==> config.mk <==
export PLATFORM = ihp-sg13g2
export DESIGN_NAME = fetch_controller
export DESIGN_NICKNAME = d
export VERILOG_FILES = /design/src/rtl/fetch_pkg.sv /design/src/rtl/fetch_queue.sv /design/src/rtl/fetch_controller.sv
export SDC_FILE = /design/constraint.sdc
export NUM_CORES = 1
export LEC_CHECK = 0
export BUFFER_PORTS_ARGS = -buffer_cell sg13g2_buf_4
export CORE_ASPECT_RATIO = 1.1
export CORE_MARGIN = 18
export CORE_UTILIZATION = 30
export CTS_CLUSTER_DIAMETER = 80
export DETAILED_ROUTE_END_ITERATION = 12
export GPL_ROUTABILITY_DRIVEN = 0
export PLACE_DENSITY = 0.54
export RECOVER_POWER = 50
export SYNTH_ARGS = -nofsm -noshare
export SYNTH_HDL_FRONTEND = slang
export SYNTH_SLANG_ARGS = --single-unit
==> constraint.sdc <==
create_clock -name clk -period 1.9 [get_ports clk]
set_clock_uncertainty 0.1 [all_clocks]
set_input_delay 0.19 -clock clk [delete_from_list [all_inputs] [get_ports clk]]
set_output_delay 0.19 -clock clk [all_outputs]
set_load 0.01 [all_outputs]
==> src/rtl/fetch_pkg.sv <==
// Shared types and constants for the instruction-fetch sequencer.
package fetch_pkg;

  typedef enum logic [1:0] {
    BOOT = 2'd0,
    RUN  = 2'd1,
    HALT = 2'd2
  } fetch_state_e;

  localparam int unsigned IMEM_DEPTH_DEFAULT = 64;
  localparam logic [31:0] ZERO_INSTR = 32'h0;

  typedef struct packed {
    logic [31:0] pc;
    logic [31:0] instr;
  } fetch_entry_t;

  // Unsigned range check; the PC never wraps back into the legal window.
  function automatic logic pc_in_range(input logic [31:0] pc, input logic [31:0] depth);
    return pc < depth;
  endfunction

endpackage

==> src/rtl/fetch_queue.sv <==
// Small synchronous FIFO of fetch entries; flush beats push, head is read from storage.
module fetch_queue
  import fetch_pkg::*;
#(
  parameter int unsigned QDEPTH = 2
) (
  input  logic         clk,
  input  logic         reset,
  input  logic         push,
  input  logic         pop,
  input  logic         flush,
  input  fetch_entry_t din,
  output logic         full,
  output logic         empty,
  output fetch_entry_t head
);

  localparam int unsigned AW = (QDEPTH > 1) ? $clog2(QDEPTH) : 1;
  localparam logic [AW:0] DEPTH_CNT = (AW + 1)'(QDEPTH);

  fetch_entry_t  store [QDEPTH];
  logic [AW-1:0] rd_ptr;
  logic [AW-1:0] wr_ptr;
  logic [AW:0]   count;
  logic          do_push;
  logic          do_pop;

  assign full    = (count == DEPTH_CNT);
  assign empty   = (count == '0);
  assign head    = store[rd_ptr];
  // A push into a full queue is only legal when the head leaves at the same edge.
  assign do_push = push && (!full || pop);
  assign do_pop  = pop && !empty;

  always_ff @(posedge clk) begin
    if (reset) begin
      rd_ptr <= '0;
      wr_ptr <= '0;
      count  <= '0;
      for (int i = 0; i < QDEPTH; i++) begin
        store[i] <= '0;
      end
    end else if (flush) begin
      rd_ptr <= '0;
      wr_ptr <= '0;
      count  <= '0;
    end else begin
      if (do_push) begin
        store[wr_ptr] <= din;
        wr_ptr        <= wr_ptr + 1'b1;
      end
      if (do_pop) begin
        rd_ptr <= rd_ptr + 1'b1;
      end
      case ({do_push, do_pop})
        2'b10:   count <= count + 1'b1;
        2'b01:   count <= count - 1'b1;
        default: count <= count;
      endcase
    end
  end

endmodule

==> src/rtl/fetch_controller.sv <==
// Instruction-fetch sequencer: owns the PC, fills a fetch queue, handles redirects.
// Optional build macro HALT_ON_ZERO_INSTR_EN stops fetch on an all-zero memory word.
module fetch_controller
  import fetch_pkg::*;
#(
  parameter int unsigned IMEM_DEPTH = IMEM_DEPTH_DEFAULT,
  parameter logic [31:0] RESET_PC   = 32'd0,
  parameter int unsigned QDEPTH     = 2,
  parameter int unsigned BOOT_WAIT  = 1
) (
  input  logic         clk,
  input  logic         reset,
  output logic [31:0]  imem_addr,
  input  logic [31:0]  imem_rdata,
  output logic         if_valid,
  input  logic         if_ready,
  output logic [31:0]  if_instr,
  output logic [31:0]  if_pc,
  input  logic         redirect_valid,
  input  logic [31:0]  redirect_pc,
  output logic         halted,
  output logic         addr_err,
  output fetch_state_e state
);

  // Handshake: a head entry transfers on any rising edge where if_valid && if_ready;
  // if_valid never depends on if_ready, and a redirect flushes after that transfer.

  localparam logic [31:0] DEPTH_W = 32'(IMEM_DEPTH);
  localparam logic [31:0] BOOT_W  = 32'(BOOT_WAIT);

  logic [31:0]  pc;
  logic [31:0]  boot_cnt;
  logic         q_full;
  logic         q_empty;
  fetch_entry_t q_head;
  fetch_entry_t q_din;
  logic         pop;
  logic         push;
  logic         flush;
  logic         redirect_take;
  logic         pc_ok;
  logic         redirect_ok;
  logic         slot_free;
  logic         zero_word;

  assign pc_ok         = pc_in_range(pc, DEPTH_W);
  assign redirect_ok   = pc_in_range(redirect_pc, DEPTH_W);
  assign pop           = !q_empty && if_ready;
  assign redirect_take = redirect_valid && (state != BOOT);
  assign flush         = redirect_take;
  assign slot_free     = !q_full || pop;

`ifdef HALT_ON_ZERO_INSTR_EN
  assign zero_word = (imem_rdata == ZERO_INSTR);
`else
  assign zero_word = 1'b0;
`endif

  assign push  = (state == RUN) && !redirect_take && pc_ok && slot_free && !zero_word;
  assign q_din = '{pc: pc, instr: imem_rdata};

  fetch_queue #(
    .QDEPTH (QDEPTH)
  ) u_queue (
    .clk   (clk),
    .reset (reset),
    .push  (push),
    .pop   (pop),
    .flush (flush),
    .din   (q_din),
    .full  (q_full),
    .empty (q_empty),
    .head  (q_head)
  );

  always_ff @(posedge clk) begin
    if (reset) begin
      state    <= BOOT;
      boot_cnt <= '0;
      pc       <= RESET_PC;
      halted   <= 1'b0;
      addr_err <= 1'b0;
    end else begin
      case (state)
        BOOT: begin
          if (boot_cnt + 32'd1 >= BOOT_W) begin
            state <= RUN;
          end else begin
            boot_cnt <= boot_cnt + 32'd1;
          end
        end
        RUN: begin
          if (redirect_valid) begin
            pc <= redirect_pc;
            if (!redirect_ok) begin
              state    <= HALT;
              halted   <= 1'b1;
              addr_err <= 1'b1;
            end
          end else if (!pc_ok) begin
            state    <= HALT;
            halted   <= 1'b1;
            addr_err <= 1'b1;
          end else if (zero_word && slot_free) begin
            // Unused memory reached: stop without consuming the PC.
            state  <= HALT;
            halted <= 1'b1;
          end else if (push) begin
            pc <= pc + 32'd1;
          end
        end
        HALT: begin
          // Only reset leaves HALT; a redirect still retargets the PC and flushes.
          if (redirect_valid) begin
            pc <= redirect_pc;
          end
        end
        default: state <= BOOT;
      endcase
    end
  end

  assign imem_addr = pc;
  assign if_valid  = !q_empty;
  assign if_instr  = q_head.instr;
  assign if_pc     = q_head.pc;

endmodule

==> results.md <==
* Status: finished with violations
* Failing checks: max-fanout violations
* Total gr overflow at 0
* Critical Path Source Type: register
* Vias in the first global route at 8,286
* Core area at 57,000 µm²
* Antenna cells at 0
* H-tree Lvls at 5
* Clock latency on the worst-skew pair at 380 ps
* Leakage at 2.239 µW
* Port buffer count at 168
* Vias at 7,639
* Routed len/inst at 26.94 µm
* Ratio of final minimum period to clock period at 92.70%
* Critical Path AT at 1920 ps
* Chip Width at 265.2 µm
* Metal3 wire len at 17,020 µm
* Top-Level Pins at 169
* Share of post-route cells with drive strength above 1 at 12.71%
* Metal4 Routed Length at 980 µm
* Combinational power share at 11.0%
* Final net count at 1,463
* Critical path required time at 2060 ps
* Syn Inst Count at 879
* Syn-to-layout area delta at 34.92%
* Drt drc at 0
* Max Root-Sink Buffers at 3
* Clk root buf: buf_8
* Post-synth top area cell: dfrbpq_1
* Rel. slew slack at 86.39%
* Top FF cell, synth: dfrbpq_1
* Clk sinks at 200
* Share of power burned in registers at 54.3%
* Internal power at 8958 µW
* F_max at 567.8 MHz
* Setup violations, final at 0
* WL final at 37,740 µm
* Synthesized area at 17,330 µm²
* Clock share of power at 34.7%
* DP HPWL at 29,150 µm
* Critical path class: reg -> reg
* Max-fanout violation count at 1
* Setup_tns at 0 ps
* Worst VDD drop at 4665 µV
* Fin. max-slew vios at 0
* Initial Util at 30.40%
* Crit path max fanout at 8
* Switching share of power at 19.00%
* Synth top area share at 56.53%
* Actual slew at the worst max-slew pin at 341.4 ps
* YS warnings at 1
* Gr usage total at 6.547%
* Max Cap Violations at 0
* Power per standard cell area at 473.1 nW/µm²
* ANT nets after route at 0
* Synthesis-stage register bit count at 200
* Reg clk slew, reported paths at 30 ps
* Top cells by instance count after synthesis: dfrbpq_1 (200), and2_1 (87), a21o_1 (83)
* Post-layout minimum cycle time at 1761 ps
* Num CTS Buffers at 49
* Switching power at 2102 µW
* Largest net degree at the start of global routing at 17
* Fin. Hold Viols at 0
* Most frequent cell after synthesis: dfrbpq_1
* First-pass GRT wire length at 58,150 µm
* Synth Area per Inst at 19.72 µm²
* Endpoint type of the worst setup path: register
* Library cells used by synthesis at 37
* Std cell rows at 66
* Total die area at 76,390 µm²
* Tap Count at 0
* Filler cells at 3,490
* RSZ-0062 raised after global routing: false
* Vias per cell at 5.453
* Die span in y at 288.1 µm
* Sequential area share after synthesis at 56.53%
* DRT iter0 DRCs at 416
* Wl on Metal2 at 19,740 µm
* Dominant cells by area after synthesis: dfrbpq_1 (57%), mux2_1 (6.8%), a21o_1 (6.1%)
* Worst Hold Slack at 20.81 ps
* CTS tree: done
* Worst Hold Class: in -> reg
* Initial antenna violation count at 0
* First drt pass iteration count at 5
==> metal layers <==
layer	global-route usage (%)	vias to the layer above	part of all wire [%]
Metal4	0.1046	0	2.6
Metal1	-	4059	-
Metal3	10.74	112	45
Metal2	15.76	3468	52
Metal5	0	-	0
==> critical path, stage by stage, from the launching register on <==
cell      delay, ps
dfrbpq_1        220
nor4_1          190
nand4_1         200
buf_1           140
nor3_2          150
a21oi_1         140
buf_4           120
buf_8            90
buf_1           150
a21o_1          150
==> power by group through the flow <==
stage | clock network, µW | registers (µW) | logic [µW]
after global routing | 4090 | 6030 | 1350
after global placement | 0 | 6060 | 1200
final | 3840 | 6010 | 1210
after detailed placement | 0 | 6070 | 1200
after CTS | 3910 | 6010 | 1280
after floorplan | 0 | 6070 | 727
==> cell families after synthesis <==
family                    count (synthesis)  share of synthesized area [%]
muxes                                    65                          6.805
buffers and inverters                   132                          7.444
other                                     1                        0.04188
AOI/OAI and AO/OA                       142                          9.755
DFF                                     200                          56.53
xor gates and xnor gates                  3                         0.2513
and+or+nand+nor                         336                          19.17
==> placed cells by master (no fill, tap or decap), drive strengths merged, types with 8 or more instances in the layout <==
cell type	Yosys	layout
nand4	18	18
a22oi	11	11
a21o	83	83
a221oi	15	15
tiehi	1	200
and2	87	87
nor2	18	18
o21ai	8	8
dlygate4sd3	0	59
nand3b	8	8
nor4	27	27
a21oi	25	25
nand2b	8	8
inv	53	61
nand3	17	17
dfrbpq	200	200
buf	78	310
mux2	65	65
and3	47	47
nand2	37	37
nor3	54	54
dlygate4sd2	1	22
==> per-stage QoR <==
step | total power (µW) | worst slack (ps) | std cells | instance area (µm²) | util, %
after floorplan | 6794 | 414.6 | 1078 | 18780 | -
after global placement | 7259 | 114.0 | 1285 | 21170 | 37.14
after detailed placement | 7270 | 101.0 | 1285 | 21170 | 37.14
after CTS | 11210 | 82.38 | 1401 | 23680 | 41.54
after global routing | 11470 | 11.75 | 1401 | 23380 | 41.02
final | 11060 | 138.7 | 1401 | 23380 | 41.02
==> area by class of cell <==
| cell class | count | area [µm²] | share of cell area (%) |
|---|---|---|---|
| tie | 200 | 1452 | 6.207 |
| clock inverter | 8 | 43.55 | 0.1862 |
| sequential | 200 | 9798 | 41.90 |
| timing repair buffer | 345 | 4046 | 17.30 |
| multi-input combinational | 546 | 6247 | 26.71 |
| clock buffer | 49 | 1504 | 6.432 |
| inverter | 53 | 293.9 | 1.257 |
==> sequential cells by signal, summed over array words and instances (netlist names), named ones only <==
register / cells
addr_err: 1
boot_cnt: 32
imem_addr: 32
state: 2
u_queue.count: 2
u_queue.rd_ptr: 1
u_queue.store: 128
u_queue.wr_ptr: 1
==> what timing repair did <==
item | in CTS | in global routing
endpoints found under the hold margin | 92 | 0
setup buffers | 0 | 0
setup endpoints to repair | 0 | 55
hold buffers | 59 | 0
gates resized for setup | 0 | 4
==> final timing paths <==
check	start	to	slack [ps]	depth (start not counted)
worst max-delay path	imem_addr[6]	u_queue.store[0][9]	140	9
worst min-delay path	redirect_pc[3]	imem_addr[3]	20	4
worst min register to register	u_queue.store[1][40]	u_queue.store[1][40]	170	1
worst max register to register	imem_addr[6]	u_queue.store[0][9]	140	9
Power figures use the tool's default switching activity.
